`src/rtl/matmul_mem_port.sv`:
```
// matmul_mem_port
// ---------------
// Memory-side stage behind the matmul engine. One single-port synchronous
// SRAM is shared between the engine request port and a host load/unload
// port. The engine has no stall input, so it always wins. The host is
// granted only in cycles where the engine is idle. Read data returns in
// issue order, SRAM_LAT+1 cycles after the access cycle.
//
// Ports
//   clk, rst_n              clock, asynchronous active-low reset
//   mem_req/write/addr/wdata engine access (one per cycle while mem_req)
//   mem_rdata_vld/mem_rdata  engine read return
//   host_req/write/addr/wdata host access, held until host_gnt
//   host_gnt                 host access accepted this cycle
//   host_rdata_vld/host_rdata host read return
//   sram_ce/we/addr/wdata    SRAM command, sram_rdata SRAM read data
//   cnt_clr                  synchronous clear of the activity counters
//   eng_rd_cnt, eng_wr_cnt   engine reads/writes issued (wrapping)
//   host_wait_cnt            host stall cycles (saturating)
`timescale 1ns/1ps

module matmul_mem_port #(
   parameter int MEM_AW   = 16,
   parameter int MEM_DW   = 32,
   parameter int SRAM_LAT = 1,
   parameter int CNT_W    = 32
) (
   input  logic              clk,
   input  logic              rst_n,
   input  logic              mem_req,
   input  logic              mem_write,
   input  logic [MEM_AW-1:0] mem_addr,
   input  logic [MEM_DW-1:0] mem_wdata,
   output logic              mem_rdata_vld,
   output logic [MEM_DW-1:0] mem_rdata,
   input  logic              host_req,
   input  logic              host_write,
   input  logic [MEM_AW-1:0] host_addr,
   input  logic [MEM_DW-1:0] host_wdata,
   output logic              host_gnt,
   output logic              host_rdata_vld,
   output logic [MEM_DW-1:0] host_rdata,
   output logic              sram_ce,
   output logic              sram_we,
   output logic [MEM_AW-1:0] sram_addr,
   output logic [MEM_DW-1:0] sram_wdata,
   input  logic [MEM_DW-1:0] sram_rdata,
   input  logic              cnt_clr,
   output logic [CNT_W-1:0]  eng_rd_cnt,
   output logic [CNT_W-1:0]  eng_wr_cnt,
   output logic [CNT_W-1:0]  host_wait_cnt
);

   // Configuration guard: the return pipeline is only defined for 1..4.
   generate
      if (SRAM_LAT < 1 || SRAM_LAT > 4) begin : g_bad_sram_lat
         $error("matmul_mem_port: SRAM_LAT must be in 1..4");
      end
   endgenerate

   logic              eng_sel_s;
   logic              host_sel_s;

   logic [MEM_AW-1:0] addr_q,  addr_d;
   logic [MEM_DW-1:0] wdata_q, wdata_d;

   // Return tag pipeline: valid and owner (0 engine, 1 host) per stage.
   logic [SRAM_LAT-1:0] pv_q, pv_d;
   logic [SRAM_LAT-1:0] po_q, po_d;

   logic              mem_vld_q,    mem_vld_d;
   logic              host_vld_q,   host_vld_d;
   logic [MEM_DW-1:0] mem_rdata_q,  mem_rdata_d;
   logic [MEM_DW-1:0] host_rdata_q, host_rdata_d;

   logic [CNT_W-1:0]  eng_rd_q,    eng_rd_d;
   logic [CNT_W-1:0]  eng_wr_q,    eng_wr_d;
   logic [CNT_W-1:0]  host_wait_q, host_wait_d;

   // Arbitration: engine first, host only when the engine is idle. Gated by
   // rst_n so the SRAM command and grant are quiet while reset is held.
   // Address/data hold their last driven value in idle cycles.
   always_comb begin
      eng_sel_s  = mem_req & rst_n;
      host_sel_s = host_req & ~mem_req & rst_n;
      if (eng_sel_s) begin
         sram_ce    = 1'b1;
         sram_we    = mem_write;
         sram_addr  = mem_addr;
         sram_wdata = mem_wdata;
      end else if (host_sel_s) begin
         sram_ce    = 1'b1;
         sram_we    = host_write;
         sram_addr  = host_addr;
         sram_wdata = host_wdata;
      end else begin
         sram_ce    = 1'b0;
         sram_we    = 1'b0;
         sram_addr  = addr_q;
         sram_wdata = wdata_q;
      end
      host_gnt = host_sel_s;
      addr_d   = sram_addr;
      wdata_d  = sram_wdata;
   end

   // Return tag shift register: stage 0 captures this cycle's read, if any.
   always_comb begin
      pv_d    = pv_q;
      po_d    = po_q;
      pv_d[0] = sram_ce & ~sram_we;
      po_d[0] = host_sel_s;
      for (int i = 1; i < SRAM_LAT; i++) begin
         pv_d[i] = pv_q[i-1];
         po_d[i] = po_q[i-1];
      end
   end

   // Last tag stage lines up with valid sram_rdata; steer it to its owner.
   // Each read data register holds while its valid is low.
   always_comb begin
      mem_vld_d  = pv_q[SRAM_LAT-1] & ~po_q[SRAM_LAT-1];
      host_vld_d = pv_q[SRAM_LAT-1] &  po_q[SRAM_LAT-1];
      if (mem_vld_d) begin
         mem_rdata_d = sram_rdata;
      end else begin
         mem_rdata_d = mem_rdata_q;
      end
      if (host_vld_d) begin
         host_rdata_d = sram_rdata;
      end else begin
         host_rdata_d = host_rdata_q;
      end
   end

   // Activity counters; clear wins over increment in the same cycle.
   always_comb begin
      if (cnt_clr) begin
         eng_rd_d    = {CNT_W{1'b0}};
         eng_wr_d    = {CNT_W{1'b0}};
         host_wait_d = {CNT_W{1'b0}};
      end else begin
         if (mem_req & ~mem_write) begin
            eng_rd_d = eng_rd_q + CNT_W'(1);
         end else begin
            eng_rd_d = eng_rd_q;
         end
         if (mem_req & mem_write) begin
            eng_wr_d = eng_wr_q + CNT_W'(1);
         end else begin
            eng_wr_d = eng_wr_q;
         end
         // Saturate at all-ones so a long starvation stays visible.
         if (host_req & ~host_sel_s & ~(&host_wait_q)) begin
            host_wait_d = host_wait_q + CNT_W'(1);
         end else begin
            host_wait_d = host_wait_q;
         end
      end
   end

   // State registers; reset discards any in-flight read tags.
   always_ff @(posedge clk or negedge rst_n) begin
      if (!rst_n) begin
         addr_q       <= {MEM_AW{1'b0}};
         wdata_q      <= {MEM_DW{1'b0}};
         pv_q         <= {SRAM_LAT{1'b0}};
         po_q         <= {SRAM_LAT{1'b0}};
         mem_vld_q    <= 1'b0;
         host_vld_q   <= 1'b0;
         mem_rdata_q  <= {MEM_DW{1'b0}};
         host_rdata_q <= {MEM_DW{1'b0}};
         eng_rd_q     <= {CNT_W{1'b0}};
         eng_wr_q     <= {CNT_W{1'b0}};
         host_wait_q  <= {CNT_W{1'b0}};
      end else begin
         addr_q       <= addr_d;
         wdata_q      <= wdata_d;
         pv_q         <= pv_d;
         po_q         <= po_d;
         mem_vld_q    <= mem_vld_d;
         host_vld_q   <= host_vld_d;
         mem_rdata_q  <= mem_rdata_d;
         host_rdata_q <= host_rdata_d;
         eng_rd_q     <= eng_rd_d;
         eng_wr_q     <= eng_wr_d;
         host_wait_q  <= host_wait_d;
      end
   end

   assign mem_rdata_vld  = mem_vld_q;
   assign mem_rdata      = mem_rdata_q;
   assign host_rdata_vld = host_vld_q;
   assign host_rdata     = host_rdata_q;
   assign eng_rd_cnt     = eng_rd_q;
   assign eng_wr_cnt     = eng_wr_q;
   assign host_wait_cnt  = host_wait_q;

endmodule

```
`config.mk`:
```
export PLATFORM = asap7
export DESIGN_NAME = matmul_mem_port
export DESIGN_NICKNAME = d
export VERILOG_FILES = /design/src/rtl/matmul_mem_port.sv
export SDC_FILE = /design/constraint.sdc
export NUM_CORES = 1
export LEC_CHECK = 0
export ABC_AREA = 1
export ABC_CLOCK_PERIOD_IN_PS = 940
export BUFFER_PORTS_ARGS = -buffer_cell BUFx2_ASAP7_75t_R
export CAP_MARGIN = 25
export CORE_UTILIZATION = 60
export CORNER = TC
export DETAILED_ROUTE_END_ITERATION = 12
export GPL_ROUTABILITY_DRIVEN = 0
export PLACE_DENSITY = 0.95
export SYNTH_ARGS = -nofsm -noshare
export SYNTH_HDL_FRONTEND = slang
export SYNTH_SLANG_ARGS = --single-unit
export TNS_END_PERCENT = 1
```
`constraint.sdc`:
```
# times in ps, capacitances in fF
create_clock -name clk -period 940 [get_ports clk]
set_clock_uncertainty 15 [all_clocks]
set_input_delay 94 -clock clk [delete_from_list [all_inputs] [get_ports clk]]
set_output_delay 94 -clock clk [all_outputs]
set_load 2 [all_outputs]
```
`asap7_excerpts/config.mk`:
```
# From asap7/config.mk (excerpt)
# The design's config.mk overrides what is set with ?=.
export DONT_USE_CELLS          = *x1p*_ASAP7* *xp*_ASAP7*
export DONT_USE_CELLS          += SDF* ICG*
export PLACE_DENSITY ?= 0.60
export MIN_ROUTING_LAYER       ?= M2
export MIN_CLK_ROUTING_LAYER   ?= M4
export MAX_ROUTING_LAYER       ?= M7
```
`asap7_excerpts/tech.lef`:
```
# From asap7/lef/asap7_tech_1x_201209.lef (excerpt)
LAYER M1
  TYPE ROUTING ;
  DIRECTION VERTICAL ;
  PITCH 0.036 ;
  WIDTH 0.018 ;
END M1
LAYER M2
  TYPE ROUTING ;
  DIRECTION HORIZONTAL ;
  WIDTH 0.018 ;
  PITCH 0.045 0.036 ;
END M2
LAYER M3
  TYPE ROUTING ;
  DIRECTION VERTICAL ;
  PITCH 0.036 ;
  WIDTH 0.018 ;
END M3
LAYER M4
  TYPE ROUTING ;
  DIRECTION HORIZONTAL ;
  PITCH 0.048 ;
  WIDTH 0.024 ;
END M4
LAYER M5
  TYPE ROUTING ;
  DIRECTION VERTICAL ;
  PITCH 0.048 ;
  WIDTH 0.024 ;
END M5
LAYER M6
  TYPE ROUTING ;
  DIRECTION HORIZONTAL ;
  PITCH 0.064 ;
  WIDTH 0.032 ;
END M6
LAYER M7
  TYPE ROUTING ;
  DIRECTION VERTICAL ;
  PITCH 0.064 ;
  WIDTH 0.032 ;
  TYPE ROUTING ;
  DIRECTION VERTICAL ;
END M7
# From asap7/lef/asap7sc7p5t_28_R_1x_220121a.lef (excerpt)
SITE asap7sc7p5t
  CLASS CORE ;
  SIZE 0.054 BY 0.270 ;
END asap7sc7p5t
```
`asap7_excerpts/setRC.tcl`:
```
# From asap7/setRC.tcl (excerpt)
# Resistance in kohm and capacitance in fF, per um of wire. Final timing uses extracted values instead.
set_layer_rc -layer M2 -resistance 4.62311E-02 -capacitance 1.84542E-01
set_layer_rc -layer M3 -resistance 3.63251E-02 -capacitance 1.53955E-01
set_layer_rc -layer M4 -resistance 2.03083E-02 -capacitance 1.89434E-01
set_layer_rc -layer M5 -resistance 1.93005E-02 -capacitance 1.71593E-01
set_layer_rc -layer M6 -resistance 1.18619E-02 -capacitance 1.76146E-01
set_layer_rc -layer M7 -resistance 1.25311E-02 -capacitance 1.47030E-01
set_wire_rc -signal -resistance 3.23151E-02 -capacitance 1.73323E-01
set_wire_rc -clock -resistance 5.13971E-02 -capacitance 1.44549E-01
```
`asap7_excerpts/cells.lib`:
```
/* Parts of the Liberty data used for synthesis and timing (excerpt, values as in the source). It
   holds, for a selection of cell families, the type with the most instances after synthesis of run
   1. It also covers part of the worst setup path after layout of run 1. Some of that path's arcs
   have their delay table, with only the index points near the path's slews and loads. Where several
   tables fit an arc's edges, the slowest sets its delay; tables that set no delay on this path are
   left out. All files have the units and conditions of the first. Everything else is left out. */
/* asap7/lib/NLDM/asap7sc7p5t_AO_RVT_TT_nldm_211120.lib.gz */
library (asap7sc7p5t_AO_RVT_TT_nldm_211120) {
  delay_model : table_lookup;
  capacitive_load_unit (1,ff);
  leakage_power_unit : "1pW";
  time_unit : "1ps";
  voltage_unit : "1V";
  nom_temperature : 25;
  nom_voltage : 0.7;
  operating_conditions (PVT_0P7V_25C) {
    process : 1;
    temperature : 25;
    voltage : 0.7;
  }
  lu_table_template (delay_template_7x7_x1) {
    variable_1 : input_net_transition;
    variable_2 : total_output_net_capacitance;
  }
  cell (AO21x1_ASAP7_75t_R) {
    area : 0.08748;
    pin (Y) {
      direction : output;
      function : "(A1 * A2) + (B)";
      timing () {
        related_pin : "A2";
        timing_sense : positive_unate;
        timing_type : combinational;
        cell_fall (delay_template_7x7_x1) {
          index_1 ("20, 40, 80, 160");
          index_2 ("11.52, 23.04");
          values ( \
            "60.0472, 97.4092", \
            "65.2414, 102.576", \
            "72.7057, 110.02", \
            "82.6602, 120.276" \
          );
        }
      }
    }
    pin (A1) {
      direction : input;
      capacitance : 0.556025;
    }
    pin (A2) {
      direction : input;
      capacitance : 0.57002;
    }
    pin (B) {
      direction : input;
      capacitance : 0.570737;
    }
  }
  cell (AO221x1_ASAP7_75t_R) {
    area : 0.1458;
    pin (Y) {
      direction : output;
      function : "(A1 * A2) + (B1 * B2) + (C)";
      timing () {
        related_pin : "A2";
        timing_sense : positive_unate;
        timing_type : combinational;
        when : "(A1 * B1 * !B2 * !C)";
        cell_fall (delay_template_7x7_x1) {
          index_1 ("40, 80");
          index_2 ("0.72, 1.44, 2.88, 5.76");
          values ( \
            "36.8443, 40.4554, 46.4079, 56.742", \
            "42.5604, 46.3394, 52.4755, 62.9746" \
          );
        }
      }
    }
    pin (A1) {
      direction : input;
      capacitance : 0.47191;
    }
    pin (A2) {
      direction : input;
      capacitance : 0.437606;
    }
    pin (B1) {
      direction : input;
      capacitance : 0.517836;
    }
    pin (B2) {
      direction : input;
      capacitance : 0.484954;
    }
    pin (C) {
      direction : input;
      capacitance : 0.481658;
    }
  }
}
/* asap7/lib/NLDM/asap7sc7p5t_INVBUF_RVT_TT_nldm_220122.lib.gz */
library (asap7sc7p5t_INVBUF_RVT_TT_nldm_211120) {
  lu_table_template (delay_template_7x7_x1) {
    variable_1 : input_net_transition;
    variable_2 : total_output_net_capacitance;
  }
  cell (BUFx2_ASAP7_75t_R) {
    area : 0.0729;
    pin (Y) {
      direction : output;
      function : "A";
      timing () {
        related_pin : "A";
        timing_sense : positive_unate;
        timing_type : combinational;
        cell_rise (delay_template_7x7_x1) {
          index_1 ("5, 10, 20");
          index_2 ("23.04, 46.08");
          values ( \
            "60.9729, 106.576", \
            "62.7182, 108.327", \
            "65.9169, 111.526" \
          );
        }
        cell_fall (delay_template_7x7_x1) {
          index_1 ("20, 40");
          index_2 ("1.44, 2.88, 5.76");
          values ( \
            "23.8343, 26.8191, 32.0155", \
            "30.2713, 33.4216, 38.7057" \
          );
        }
      }
    }
    pin (A) {
      direction : input;
      capacitance : 0.534279;
    }
  }
  cell (BUFx3_ASAP7_75t_R) {
    area : 0.08748;
    pin (Y) {
      direction : output;
      function : "A";
      timing () {
        related_pin : "A";
        timing_sense : positive_unate;
        timing_type : combinational;
        cell_fall (delay_template_7x7_x1) {
          index_1 ("80, 160, 320");
          index_2 ("5.76, 11.52, 23.04, 46.08");
          values ( \
            "43.3931, 50.3196, 63.009, 88.0221", \
            "55.7983, 62.9923, 75.8811, 100.929", \
            "72.6856, 80.5673, 93.6845, 118.575" \
          );
        }
      }
    }
    pin (A) {
      direction : input;
      capacitance : 0.62959;
    }
  }
  cell (INVx1_ASAP7_75t_R) {
    area : 0.04374;
    leakage_power () {
      value : 51.1588;
    }
    pin (Y) {
      direction : output;
      function : "!A";
      timing () {
        related_pin : "A";
        timing_sense : negative_unate;
        timing_type : combinational;
        cell_fall (delay_template_7x7_x1) {
          index_1 ("80, 160, 320");
          index_2 ("0.72, 1.44, 2.88");
          values ( \
            "17.3575, 23.7179, 33.1966", \
            "22.5185, 31.2389, 44.3655", \
            "28.6074, 40.4989, 58.5851" \
          );
        }
      }
    }
    pin (A) {
      direction : input;
      capacitance : 0.619928;
    }
  }
}
/* asap7/lib/NLDM/asap7sc7p5t_SEQ_RVT_TT_nldm_220123.lib */
library (asap7sc7p5t_SEQ_RVT_TT_nldm_220123) {
  cell (DFFASRHQNx1_ASAP7_75t_R) {
    area : 0.37908;
    leakage_power () {
      value : 288.555;
    }
    pin (QN) {
      direction : output;
      function : "IQN";
    }
    pin (CLK) {
      direction : input;
      capacitance : 0.462899;
    }
    pin (D) {
      direction : input;
      capacitance : 0.561679;
    }
    pin (RESETN) {
      direction : input;
      capacitance : 0.73979;
    }
    pin (SETN) {
      direction : input;
      capacitance : 1.07945;
    }
    ff (IQN,IQNN) {
      clear : "!SETN";
      clocked_on : "CLK";
      next_state : "!D";
      preset : "!RESETN";
    }
  }
}
/* asap7/lib/NLDM/asap7sc7p5t_SIMPLE_RVT_TT_nldm_211120.lib.gz */
library (asap7sc7p5t_SIMPLE_RVT_TT_nldm_211120) {
  cell (AND3x1_ASAP7_75t_R) {
    area : 0.08748;
    leakage_power () {
      value : 100.76;
    }
    pin (Y) {
      direction : output;
      function : "(A * B * C)";
    }
    pin (A) {
      direction : input;
      capacitance : 0.589755;
    }
    pin (B) {
      direction : input;
      capacitance : 0.553015;
    }
    pin (C) {
      direction : input;
      capacitance : 0.55229;
    }
  }
  cell (NAND2x1_ASAP7_75t_R) {
    area : 0.08748;
    leakage_power () {
      value : 91.2355;
    }
    pin (Y) {
      direction : output;
      function : "(!A) + (!B)";
    }
    pin (A) {
      direction : input;
      capacitance : 0.990183;
    }
    pin (B) {
      direction : input;
      capacitance : 0.990331;
    }
  }
  cell (NOR2x1_ASAP7_75t_R) {
    area : 0.08748;
    leakage_power () {
      value : 82.0628;
    }
    pin (Y) {
      direction : output;
      function : "(!A * !B)";
    }
    pin (A) {
      direction : input;
      capacitance : 1.00136;
    }
    pin (B) {
      direction : input;
      capacitance : 1.01718;
    }
  }
}
```
# Cells and area after synthesis of run 1, for the excerpt's cell types
# synth_cell_usage
lib_cell	count	area_um2
INVx1	249	10.891
NOR2x1	237	20.733
DFFASRHQNx1	212	80.365
NAND2x1	136	11.897
AND3x1	77	6.736
AO21x1	76	6.648
BUFx2	56	4.082
AO221x1	48	6.998
BUFx3	3	0.262
other types (23)	273	34.948
all cells	1367	183.562

# Cell delays on the worst setup path of the routed design of run 1
# Loads are pin plus wire capacitance. Wire resistance can move a delay away from a plain table lookup.
# layout_launch
path_type	input port to output port
port_arrival_ps	94.0
# layout_path_arcs
lib_cell	pins	edges	input_wire_delay_ps	in_slew_ps	fanout	load_fF	cell_delay_ps	out_arrival_ps
BUFx2	A->Y	rise->rise	0.0	0.1	54	40.52	71.5	165.5
INVx1	A->Y	rise->fall	22.5	213.7	3	2.54	45.5	233.5
AO21x1	A2->Y	fall->fall	0.2	57.3	19	13.86	74.7	308.4
BUFx3	A->Y	fall->fall	2.1	104.3	32	20.17	59.3	369.8
AO221x1	A2->Y	fall->fall	8.5	63.0	2	1.71	44.9	423.2
BUFx2	A->Y	fall->fall	0.1	20.4	1	2.31	25.7	449.0
# layout_path_end
t_arrival_ps	449.2
required_time_ps	831.0
setup_slack_ps	381.8

==> summary by stage, run 1 <==
Outcome
The flow ran to the end, and the final reports show no timing, DRC or antenna violations.

Placed design
During placement, the flow inserted port buffers numbering roughly 350. The HPWL after detailed placement is 3.41 mm.

Layout
The final-stage net count is about 2100. The core occupancy in the finished layout is about 76%. The number of antenna repair diodes is 0. The share of cells above drive strength 1 is a little over a quarter. The layout overhead on the synthesized area is 24.1%.

CTS
The maximum count of clock buffers along a single path is 3. The number of gates resized after cts is 0. The hold buffer count at CTS is 3. The clock latency at the later pin of the worst-skew pair is approximately 98 ps. The cell sitting at the root of the clock tree is a BUFx4. The number of setup buffers added after CTS is 0. Buffers inserted during clock tree synthesis total 26. In this run the number of H-tree levels came out at 1. The CTS sink count is roughly 210. The CTS tree is done. After clock tree synthesis, the clock-pin slew on the worst setup and hold paths is 17 ps.

Routing
The length of routed wiring on M2 is around 1.4 mm. The initial detailed-routing violation count is between 400 and 500. The M4 wire length is approximately 760 µm. After detailed routing, the total wire length is around 4.6 mm. The detailed-route DRC error count is 0. The routed design uses ~2.2 mm of M3 wire. Dividing the detail-routed via count by the number of cells gives 7.01. The average wire per cell in the routed design is 2.21 µm. The number of vias after detailed routing is 14585.

The first-pass detailed-route iteration total is 4. The number of nets still failing antenna checks after routing is 0.

Synth
The number of warnings printed during yosys synthesis is 1. The netlist area before placement is ~180 µm². The complex-gate fraction of the synthesized area is about 15%. The synthesized area divided by synthesized cell count is between 0.1 and 0.15 µm². The library cell with the largest summed area after synthesis is DFFASRHQNx1. Sequential cells were found to cover a little over two fifths of the synthesized design area. Synthesis produced a netlist whose cell count is approximately 1400. By area, the combinational part of the netlist is dominated by simple AND/OR/NAND/NOR gates. Of the total synthesized cell area, the portion taken by AND, OR, NAND and NOR gates is a little under a third. For this run, the leading register cell type out of synthesis is DFFASRHQNx1. The count of different cell masters after synthesis is 32. By area the synthesized netlist is led by DFFASRHQNx1 44%, NOR2x1 11%, NAND2x1 6.5%.

Summing the areas of all xor and xnor instances in the mapped netlist gives under 10% of the synthesized area. The synthesized netlist devotes 0% of its cell area to adder and majority cells. The share of the synthesized area in the top cell type is a little over two fifths. Of all flip-flops after synthesis, the portion carrying an async set or reset was 100%. The synthesized design contains approximately 210 register bits.

Pwr
The part of the power in combinational logic is between 20% and 30%. The maximum VDD drop is between 0.001 and 0.0015 V. The proportion of power drawn by flip-flops and latches is 39.1%. The switching share of total power is around 32%. The portion of total power attributed to the clock network is ~37%. For this design the static power due to leakage is about 150 nW. Dividing total power by cell area gives a power density of 2630 nW/µm². The reported net switching power is about 0.00019 W.

The sum of internal, switching and leakage power is ~0.0006 W. The cell-internal power is ~0.0004 W.

Die
The core region is 301 µm². The floorplan has between 60 and 70 rows. The initial utilization of the core area, before any placement, comes to 60.9%.

The die extent in y is 19.5 µm. The top-level port count is between 300 and 400. The area of the die is between 300 and 400 µm². The die is slightly below 20 µm wide.

Setup path
For this design, the slowest cell found on the critical path is AO21x1. The startpoint identified for the worst register-to-register timing path is host_wait_cnt[0]$_DFFE_PN0P_. The setup slack of the most critical reg-to-reg path is about 510 ps. On the worst path, the slowest cell contributes a delay of 75 ps. The launch point of the worst path is mem_req. In this run the worst path has a maximum fanout of 54.

The arrival time of data at the critical path endpoint is roughly 450 ps. The number of buffer and inverter instances along the worst setup path is 4. The top cell family by delay on the critical path is buffers and inverters. The sort of element at the start of the critical path is a primary input. The signal on the critical path passes through BUFx2, INVx1, AO21x1, BUFx3, AO221x1, BUFx2. The worst setup path is captured at an output pin. The kind of critical path is primary input to output pin.

The most frequent cell on the critical path is BUFx2. The required time of the critical path is 831 ps.

Timing
The post-layout minimum cycle time is between 500 and 600 ps. For this run, the top clock speed supported by timing is around 1800 MHz. The final number of setup-violating endpoints is 0. The sum of negative setup slack is 0 ps.

Hold is met by 6.02 ps. The final count of hold timing violations is 0. The share of the cycle needed by the critical path after routing is 59.4%. The measured slew at the worst slew-check pin is around 280 ps. The worst slew margin relative to its limit is between 10% and 20%. Setup repair after global routing left no endpoint under its margin. The max-slew violation total from the final report is 0.

Min path
The class of the tightest hold or removal check is primary input to flop. The worst min-delay path startpoint is host_wdata[30].

Job
Across the run, the number of max-cap violations was 0.

GRT
Entering global routing, the biggest net connects 117 pins. The global-route wire length before repair is about 6.9 mm. Global routing used 13.9% of the available tracks across all layers. For this run the aggregate overflow at the end of global routing stands at 0. The number of global-route vias before repair is 13139.
[cells by family after synthesis]
kind of cell	after synthesis
XOR/XNOR	22
buffers and inverters	310
other	1
AND/OR/NAND/NOR	584
AO/OA/AOI/OAI	238
flip-flops	212
[synth_stat cells (23+ instances only)]
| cell | count |
|---|---|
| NAND3x1 | 57 |
| NOR2x1 | 237 |
| AND2x2 | 42 |
| INVx1 | 249 |
| DFFASRHQNx1 | 212 |
| AOI21x1 | 23 |
| NAND2x1 | 136 |
| AO21x1 | 76 |
| OAI21x1 | 67 |
| BUFx2 | 56 |
| AO221x1 | 48 |
| AND3x1 | 77 |
[metal layers]
metal	vias to the layer above	GRT usage, %	share of wire [%]
M3	1448	27.1	47
M1	5256	-	-
M4	237	5.37	17
M7	-	0	0
M6	0	0	0
M2	7642	31.1	30
M5	2	5.00	6.3
[stage by stage]
step | std cells | cell area, µm² | worst slack [ps]
after detailed placement | 2001 | 218 | 390
after global routing | 2081 | 228 | 363
after floorplan | 1578 | 193 | 554
after global placement | 2001 | 218 | 395
final | 2081 | 228 | 382
after CTS | 2048 | 225 | 389
[layout make-up]
class                           instances  area, µm²
Clock inverter                          1     0.0729
Tap cell                              128       3.73
Sequential cell                       212       80.4
Multi-Input combinational cell        844       87.7
Tie cell                              212       9.27
Inverter                              250       11.0
Timing Repair Buffer                  391       29.2
Fill cell                            1302       73.6
Clock buffer                           43       6.40
[flip-flops by register name, summed over array words and instances (netlist names), 16 cells and up]
name,count
eng_wr_cnt,32
host_wait_cnt,32
host_rdata,32
addr_q,16
mem_rdata,32
eng_rd_cnt,32
wdata_q,32
[cells in the final DEF, fill, tap and decap left out, types with 4 or more instances in the layout]
cell type    Yosys  final
BUFx2           56    391
INVx1          249    248
NOR2x1         237    237
DFFASRHQNx1    212    212
TIEHIx1          1    212
NAND2x1        136    136
AND3x1          77     77
AO21x1          76     76
OAI21x1         67     67
NAND3x1         57     57
AO221x1         48     48
AND2x2          42     42
BUFx8            0     26
AOI21x1         23     23
XOR2x2          21     21
NOR3x1          16     16
OA21x2          11     11
AND4x1          10     10
BUFx3            3      5
AOI211x1         4      4
OA211x2          4      4
BUFx10           0      4
BUFx6f           0      4
[path summary, 6_finish.rpt]
path | to | cells after the start
max in group asynchronous | wdata_q[14]$_DFF_PN0_ | 5
hold reg to reg | eng_rd_cnt[10]$_DFFE_PN0P_ | 1
min in group asynchronous | eng_rd_cnt[8]$_DFFE_PN0P_ | 3
hold / removal | wdata_q[30]$_DFF_PN0_ | 2
setup reg to reg | host_wait_cnt[29]$_DFFE_PN0P_ | 8
setup / recovery | sram_wdata[23] | 6
[power by group through the flow]
stage | combinational [W] | sequential [W] | clock (W)
6_report | 0.000144 | 0.000235 | 0.000221
2_1_floorplan | 0.0000891 | 0.000234 | 0
3_3_place_gp | 0.000136 | 0.000238 | 0
3_5_place_dp | 0.000138 | 0.000238 | 0
4_1_cts | 0.000139 | 0.000234 | 0.000221
5_1_grt | 0.000150 | 0.000236 | 0.000230
Power figures use the tool's default switching activity.
==> inputs of run 2 (changes only) <==
Settings changed: ABC_AREA 1 to 0, ABC_CLOCK_PERIOD_IN_PS 940 to 564, CORE_UTILIZATION 60 to 54, PLACE_DENSITY 0.95 to 0.89.
Clock period 940 ps to 564 ps, I/O delays scaled along.
==> run 2 against run 1 <==
Compared with the run above: global-route usage is 0.58 points higher; sequential power is 63% higher; wire length is 1.7% higher; sequential share of layout area is 1.2 points higher; die area fell by 3.0%.
==> summary by stage, run 2 <==
Layout
The number of antenna repair diodes is 0 (unchanged). The most common cell after layout, fill and taps aside is BUFx2 (unchanged). The area occupied by registers is 80.4 µm² (unchanged). The number of standard cells in the layout, taps in and fillers out is 2045 (was 2081). The multi-input gate area in the final layout is 64.9 µm² (was 87.7 µm²).

Commonest cells after routing, fill and taps aside: 627 x BUFx2, 220 x INVx1, 212 x DFFASRHQNx1, 212 x TIEHIx1, 96 x AO22x1 (was 391 x BUFx2, 248 x INVx1, 237 x NOR2x1). The core occupancy in the finished layout is 75.7% (was 75.6%). The layout overhead on the synthesized area is 38.1% (was 24.1%). The number of filler cells placed in the layout was 1151 (was 1302). The share of cells above drive strength 1 is 41.6% (was 26.8%). The final-stage net count is 2041 (was 2072).

Setup path
The sort of element at the start of the critical path is a flop (was primary input). The required time of the critical path came to 638 ps (was 831 ps). The launch point of the worst reg-to-reg path is host_wait_cnt[16]$_DFFE_PN0P_ (was host_wait_cnt[0]$_DFFE_PN0P_).

The endpoint of the lowest-slack register-to-register path is host_wait_cnt[12]$_DFFE_PN0P_ (was host_wait_cnt[29]$_DFFE_PN0P_). The peak fanout along the critical path is 41 (was 54). The setup slack of the most critical reg-to-reg path is 134 ps (was 509 ps). The kind of critical path is flop to flop (was primary input to output pin).

The arrival time of data at the critical path endpoint is 504 ps (was 449 ps). The kind of end point of the critical path is a flop (was output pin). The path depth of the worst reg2reg path is 5 (was 8). The launch point of the worst path is host_wait_cnt[16]$_DFFE_PN0P_ (was mem_req).

Timing
The sum of negative setup slack is 0 ps (unchanged). The post-route worst setup slack was 134 ps (was 382 ps). The final number of setup-violating endpoints is 0 (unchanged).

In the finished design, the share of the clock period the worst path needs comes to about three quarters. The worst slew margin relative to its limit is 25.1% (was 12.3%). The max-slew violation total from the final report is 0 (unchanged). The final count of hold timing violations came to 0 (unchanged). Based on the critical path, the design can be clocked at up to 2330 MHz. The post-layout minimum cycle time is approximately 430 ps. The final-layout worst hold slack is 3.90 ps (was 6.02 ps). RSZ-0062 raised after global routing: no (unchanged). The measured slew at the worst slew-check pin came to 240 ps (was 281 ps).

Synth
The netlist area before placement is 160 µm² (was 184 µm²). The share of the synthesized area in the top cell type is 50.3% (was 43.8%). The proportion of synthesized flip-flops having asynchronous set or reset is 100% (unchanged). The synthesized area divided by synthesized cell count was 0.146 µm² (was 0.134 µm²). The post-synthesis sequential area ratio came to 50.3% (was 43.8%).

The number of cells produced by synthesis was 1096 (was 1367). The count of different cell masters after synthesis came to 36 (was 32). The synthesized flop and latch total is 212 (unchanged).

The cell with the most instances after synthesis is INVx1 (unchanged). Top cells by count, synth: 221 x INVx1, 212 x DFFASRHQNx1, 96 x AO22x1 (was 249 x INVx1, 237 x NOR2x1, 212 x DFFASRHQNx1). The predominant post-synthesis flop cell is DFFASRHQNx1 (unchanged).

The number of warnings printed during yosys synthesis is 1 (unchanged). The library cell with the largest summed area after synthesis is DFFASRHQNx1 (unchanged). Cell types with the largest area share after synthesis: DFFASRHQNx1 50%, AO22x1 7.9%, INVx1 6.1% (was DFFASRHQNx1 44%, NOR2x1 11%, NAND2x1 6.5%).

CTS
The buffers inserted during post-CTS setup optimization is 0 (unchanged). The root cell of the clock tree is BUFx4 (unchanged). The CTS tree is done (unchanged). The number of clock buffers inserted by TritonCTS is 26 (unchanged). The CTS sink count is 212 (unchanged).

The clock-pin slew on the worst setup and hold paths is 19 ps (was 17 ps). The clock latency at the later pin of the worst-skew pair was 97 ps (was 98 ps). The maximum count of clock buffers along a single path is 3 (unchanged). The H-tree depth was 1 (unchanged).

GRT
The overall overflow remaining after global route is 0 (unchanged). The total track usage is 14.5% (was 13.9%). The global-route wire length before repair is 6.92 mm (about the same). The number of global-route vias before repair is 13195 (was 13139).

The maximum number of pins on one net before global-route repair is 106 (was 117).

Die
The number of rows in the core area was 63 (was 64). The die width was 19.2 µm (was 19.5 µm). The initial cell density of the core is 54.8% (was 60.9%).

The die extent in y is 19.2 µm (was 19.5 µm). The area of the die is 369 µm² (was 380 µm²). The top-level port count is 348 (unchanged). The core region area was 291 µm² (was 301 µm²).

Outcome
Run status: complete, no violations (unchanged).

Placed design
The number of placed instances with taps included is 1730 (was 2001). The number of I/O port buffers is 347 (unchanged). The half-perimeter wire length after detailed placement is 2.84 mm (was 3.41 mm). The minimum setup slack after placement is 152 ps (was 390 ps).

Routing
The via-per-instance ratio was 7.10 (was 7.01). The total routed wirelength is 4.67 mm (was 4.59 mm). The average wire per cell in the routed design is 2.28 µm (was 2.21 µm). The initial detailed-routing violation count is 392 (was 479). The number of vias after detailed routing is 14516 (was 14585). The detailed-route DRC error count came to 0 (unchanged). The first-pass detailed-route iteration total is 4 (unchanged). The number of nets still failing antenna checks after routing is 0 (unchanged).

Pwr
The power density of the placed cells is 4600 nW/µm² (was 2630 nW/µm²). The maximum VDD drop is 0.00205 V (was 0.00105 V). The leakage power summed over all cells was 156 nW (was 153 nW).

Min path
The class of the tightest hold or removal check is primary input to flop (unchanged). The worst min-delay path startpoint is mem_addr[5] (was host_wdata[30]). The end point of the most critical hold path was addr_q[5]$_DFF_PN0_ (was wdata_q[30]$_DFF_PN0_). The hold-critical path depth was 4 (was 2).

Job
The number of max-capacitance violations reported is 0 (unchanged).
-- run 2: changes by cell type in the layout (fill, tap and decap cells not counted), moves of 38 or more --
| cell | change |
|---|---|
| OAI21x1 | -52 |
| OR4x1 | +56 |
| AO221x1 | -47 |
| NAND2x1 | -113 |
| XNOR2x2 | +38 |
| NAND3x1 | -52 |
| OR3x1 | +40 |
| BUFx2 | +236 |
| NOR2x1 | -157 |
| AND3x1 | -48 |
| AO22x1 | +96 |
-- run 2: worst max-delay path by stage --
stage                     slack, ps  cells past startpoint                             to
after CTS                       152                      5  host_wait_cnt[30]$_DFFE_PN0P_
after global placement          157                      5  host_wait_cnt[18]$_DFFE_PN0P_
after floorplan                 225                      7   host_wait_cnt[8]$_DFFE_PN0P_
after global routing            135                      5  host_wait_cnt[12]$_DFFE_PN0P_
after detailed placement        152                      5  host_wait_cnt[30]$_DFFE_PN0P_
final                           134                      5  host_wait_cnt[12]$_DFFE_PN0P_
-- run 2: kinds of logic (layout without fill, tap and decap cells) --
logic type                Yosys count  in the layout  share of synthesized area, %
buffers and inverters             279            891                          9.01
AOI/OAI and AO/OA                 225            225                          16.4
other                               1            212                        0.0274
and+or+nand+nor                   339            339                          20.2
xor gates and xnor gates           40             40                          4.03
DFF                               212            212                          50.3
-- run 2: what timing repair did --
action,in CTS,in global routing
gates resized for setup,0,0
endpoints found under the hold margin,184,34
hold buffers,249,25
-- run 2: metrics by stage --
| step | total power (W) | cell area (µm²) |
|---|---|---|
| finish | 0.00102 | 221 |
| global placement | 0.000596 | 194 |
| CTS | 0.000995 | 219 |
| global route | 0.00104 | 221 |
| floorplan | 0.000516 | 169 |
| detailed placement | 0.000600 | 194 |
-- run 2: final cells by class --
cell class / count / area share [%]
clock buffers: 40 / 2.78
clock inverters: 1 / 0.145
inverters: 221 / 4.39
multi-input cells: 604 / 29.4
flip-flops and latches: 212 / 36.4
well taps: 126 / 1.67
tie cells: 212 / 4.20
repair buffers: 629 / 21.0
-- run 2: per-layer routing --
metal,wire (µm),track usage [%],up-vias
M3,2310,30.2,1672
M4,750,4.31,292
M5,275,4.26,6
M6,1,0,0
M2,1330,32.2,7498
M7,0,0,-
M1,-,-,5048
-- run 2: power breakdown --
part / switching, W / internal [W] / leakage (nW) / total [W]
sequential: 0.0000278 / 0.000356 / 33.0 / 0.000384
combinational: 0.000140 / 0.000129 / 115 / 0.000269
clock: 0.000158 / 0.000204 / 8.28 / 0.000362
total: 0.000326 / 0.000690 / 156 / 0.00102
-- run 2: worst max-delay path: stages, from the launching register on --
cell and delay [ps]:
DFFASRHQNx1 80, OR4x1 60, OR5x1 58, OA31x2 89, AND5x1 67, OA211x2 33
==> inputs of run 3 (changes only) <==
Settings changed: ABC_CLOCK_PERIOD_IN_PS 564 to 370, CORE_UTILIZATION 54 to 49, PLACE_DENSITY 0.89 to 0.86.
Clock period 564 ps to 370 ps, I/O delays scaled along.
==> run 3 against run 2 <==
Compared with the run above: power increased by 62%; setup slack lost 130 ps; clock power grew 68%; largest cell class unchanged; cell count grew 8.2%; die area rose by 9.1%; non-clock buffer count grew 158; via count increased by 5.2%; wire length rose by 6.4%; final area up 5.9%; combinational power up 69%; clock-buffer cell count up 4.
==> summary by stage, run 3 (same netlist as run 2, synthesis figures left out) <==
Routing
The number of nets still failing antenna checks after routing was 0 (unchanged). The average wire per cell in the routed design was 2.25 µm (was 2.28 µm). The total routed wirelength is 4.97 mm (was 4.67 mm).

The detailed-route DRC error count is 0 (unchanged). The number of vias after detailed routing was 15270 (was 14516). The initial detailed-routing violation count is 358 (was 392). The first-pass detailed-route iteration total is 4 (unchanged).

The via-per-instance ratio is 6.90 (was 7.10).

Timing
The sum of negative setup slack was 0 ps (unchanged). The measured slew at the worst slew-check pin came to 259 ps (was 240 ps). The post-layout minimum cycle time is roughly 360 ps. The final count of hold timing violations is 0 (unchanged). The final number of setup-violating endpoints is 0 (unchanged).

Based on the critical path, the design can be clocked at up to ~2700 MHz. The worst slew margin relative to its limit is 19.1% (was 25.1%). The max-slew violation total from the final report came to 0 (unchanged).

The post-route worst setup slack is 5.31 ps (was 134 ps). The share of the cycle needed by the critical path after routing is about 99%.

Job
The number of max-capacitance violations reported came to 0 (unchanged).

GRT
The global-route wire length before repair is 7.45 mm (was 6.92 mm). The maximum number of pins on one net before global-route repair is 103 (was 106). The overall overflow remaining after global route is 0 (unchanged). The total track usage is 14.1% (was 14.5%). The number of global-route vias before repair is 14169 (was 13195).

Pwr
The cell-internal power is 0.00113 W (was 0.000690 W). The part of the power in combinational logic is 27.6% (was 26.5%). The portion of total power attributed to the clock network is 36.9% (was 35.7%). The power density of the placed cells came to 7050 nW/µm² (was 4600 nW/µm²). The reported net switching power is 0.000515 W (was 0.000326 W). The sum of internal, switching and leakage power came to 0.00165 W (was 0.00102 W). The maximum VDD drop is 0.00250 V (was 0.00205 V).

The leakage power summed over all cells is 172 nW (was 156 nW). The switching share of total power is 31.3% (was 32.1%). The proportion of power drawn by flip-flops and latches is 35.5% (was 37.8%).

Min path
The worst min-delay path startpoint is mem_wdata[13] (was mem_addr[5]). The class of the tightest hold or removal check is primary input to flop (unchanged). The end point of the most critical hold path is wdata_q[13]$_DFF_PN0_ (was addr_q[5]$_DFF_PN0_). The hold-critical path depth was 5 (was 4).

Die
The die extent in y is 20.1 µm (was 19.2 µm). The initial cell density of the core is 49.8% (was 54.8%). The core region area is 320 µm² (was 291 µm²). The die width came to 20.1 µm (was 19.2 µm). The number of rows in the core area is 66 (was 63).

The top-level port count is 348 (unchanged). The area of the die is 402 µm² (was 369 µm²).

Outcome
Run status: complete, no violations (unchanged).

Placed design
The minimum setup slack after placement came to 16.9 ps (was 152 ps). The half-perimeter wire length after detailed placement came to 2.95 mm (was 2.84 mm). The number of I/O port buffers is 347 (unchanged).

CTS
The clock-pin slew on the worst setup and hold paths is 17 ps (was 19 ps). The CTS tree was done (unchanged). The H-tree depth came to 1 (unchanged). The CTS sink count was 212 (unchanged).

The root cell of the clock tree is BUFx4 (unchanged). The number of gates resized after cts is 0 (unchanged). The maximum count of clock buffers along a single path is 3 (unchanged). The clock latency at the later pin of the worst-skew pair is 98 ps (was 97 ps). The number of clock buffers inserted by TritonCTS is 27 (was 26).

Setup path
The kind of end point of the critical path is an output pin (was flop). The most frequent cell on the critical path is BUFx2. The setup slack of the most critical reg-to-reg path is 12 ps (was 134 ps). The arrival time of data at the critical path endpoint is 313 ps (was 504 ps). Sequence of cells on the critical path: BUFx2, BUFx6f, BUFx2, BUFx2, BUFx6f, AO22x1, BUFx2 (was OR4x1, OR5x1, OA31x2, AND5x1, OA211x2). The worst-path cell with the longest stage delay was BUFx6f (was OA31x2). The kind of critical path was primary input to output pin (was flop to flop). The path depth of the worst reg2reg path is 6 (was 5). The endpoint of the lowest-slack register-to-register path is host_wait_cnt[12]$_DFFE_PN0P_ (unchanged). The launch point of the worst reg-to-reg path was host_wait_cnt[17]$_DFFE_PN0P_ (was host_wait_cnt[16]$_DFFE_PN0P_).

The delay of the slowest cell on the worst path is 70 ps (was 89 ps). The peak fanout along the critical path came to 101 (was 41). The sort of element at the start of the critical path is a primary input (was flop). The required time of the critical path is 318 ps (was 638 ps).

Layout
The number of antenna repair diodes is 0 (unchanged). The layout overhead on the synthesized area came to 46.3% (was 38.1%). The share of cells above drive strength 1 is 46.2% (was 41.6%).

The number of filler cells placed in the layout is 1266 (was 1151). The most common cell after layout, fill and taps aside is BUFx2 (unchanged). The final-stage net count is 2200 (was 2041).

Commonest cells after routing, fill and taps aside: 753 x BUFx2, 220 x INVx1, 212 x DFFASRHQNx1, 212 x TIEHIx1, 96 x AO22x1 (was 627 x BUFx2, 220 x INVx1, 212 x DFFASRHQNx1, 212 x TIEHIx1, 96 x AO22x1).
## run 3: cell count changes in the layout (fill, tap and decap cells not counted), sizes merged
cell / previous run / this run
BUF: 669 / 831
CKINVDC: 1 / 0
INV: 221 / 222
## run 3: worst max-delay path: cells and delay by family
| family | cells | cell delay (ps) |
|---|---|---|
| compound gates | 1 | 52 |
| buf+inv | 6 | 192 |
## run 3: power groups by stage
stage	clock (W)	combinational, W	sequential (W)
after floorplan	0	0.000200	0.000587
after global routing	0.000633	0.000470	0.000587
after detailed placement	0	0.000329	0.000591
final	0.000608	0.000454	0.000584
after CTS	0.000606	0.000425	0.000581
after global placement	0	0.000324	0.000589
## run 3: cell type report
type,instances,area (µm²),share of cell area [%]
repair buffers,787,58.4,25.0
well taps,132,3.85,1.65
tie cells,212,9.27,3.97
multi-input cells,604,64.9,27.8
clock inverters,1,0.117,0.0499
flip-flops and latches,212,80.4,34.4
clock buffers,44,7.01,3.00
inverters,221,9.68,4.14
## run 3: worst max path at each step
stage	depth (start not counted)	start	slack, ps	endpoint
after CTS	7	rst_n	15	sram_addr[11]
after global routing	7	rst_n	-5	sram_wdata[8]
after floorplan	7	host_wait_cnt[15]$_DFFE_PN0P_	31	host_wait_cnt[8]$_DFFE_PN0P_
after global placement	6	host_wait_cnt[17]$_DFFE_PN0P_	24	host_wait_cnt[11]$_DFFE_PN0P_
after detailed placement	6	host_wait_cnt[17]$_DFFE_PN0P_	17	host_wait_cnt[18]$_DFFE_PN0P_
final	7	rst_n	5	sram_wdata[8]
## run 3: metal layers
metal  GRT usage (%)  wire [µm]  up-vias
M1                 -          -     5369
M2              30.2       1450     8027
M3              29.6       2500     1588
M4              4.78        745      284
M5              4.57        274        2
M6                 0          0        0
M7                 0          0        -
## run 3: through the flow
step / utilization, % / instances / hold WS, ps / area (µm²)
final: 72.9 / 2213 / 2.77 / 234
after floorplan: - / 1307 / 0.837 / 169
after detailed placement: 61.6 / 1767 / 19.5 / 197
after global routing: 72.9 / 2213 / -2.01 / 234
after global placement: 61.6 / 1767 / 19.8 / 197
after CTS: 72.0 / 2175 / -28.0 / 231
## run 3: repair_timing
action,CTS,global route
hold buffers,363,38
setup buffers,0,0
endpoints found under the hold margin,362,42
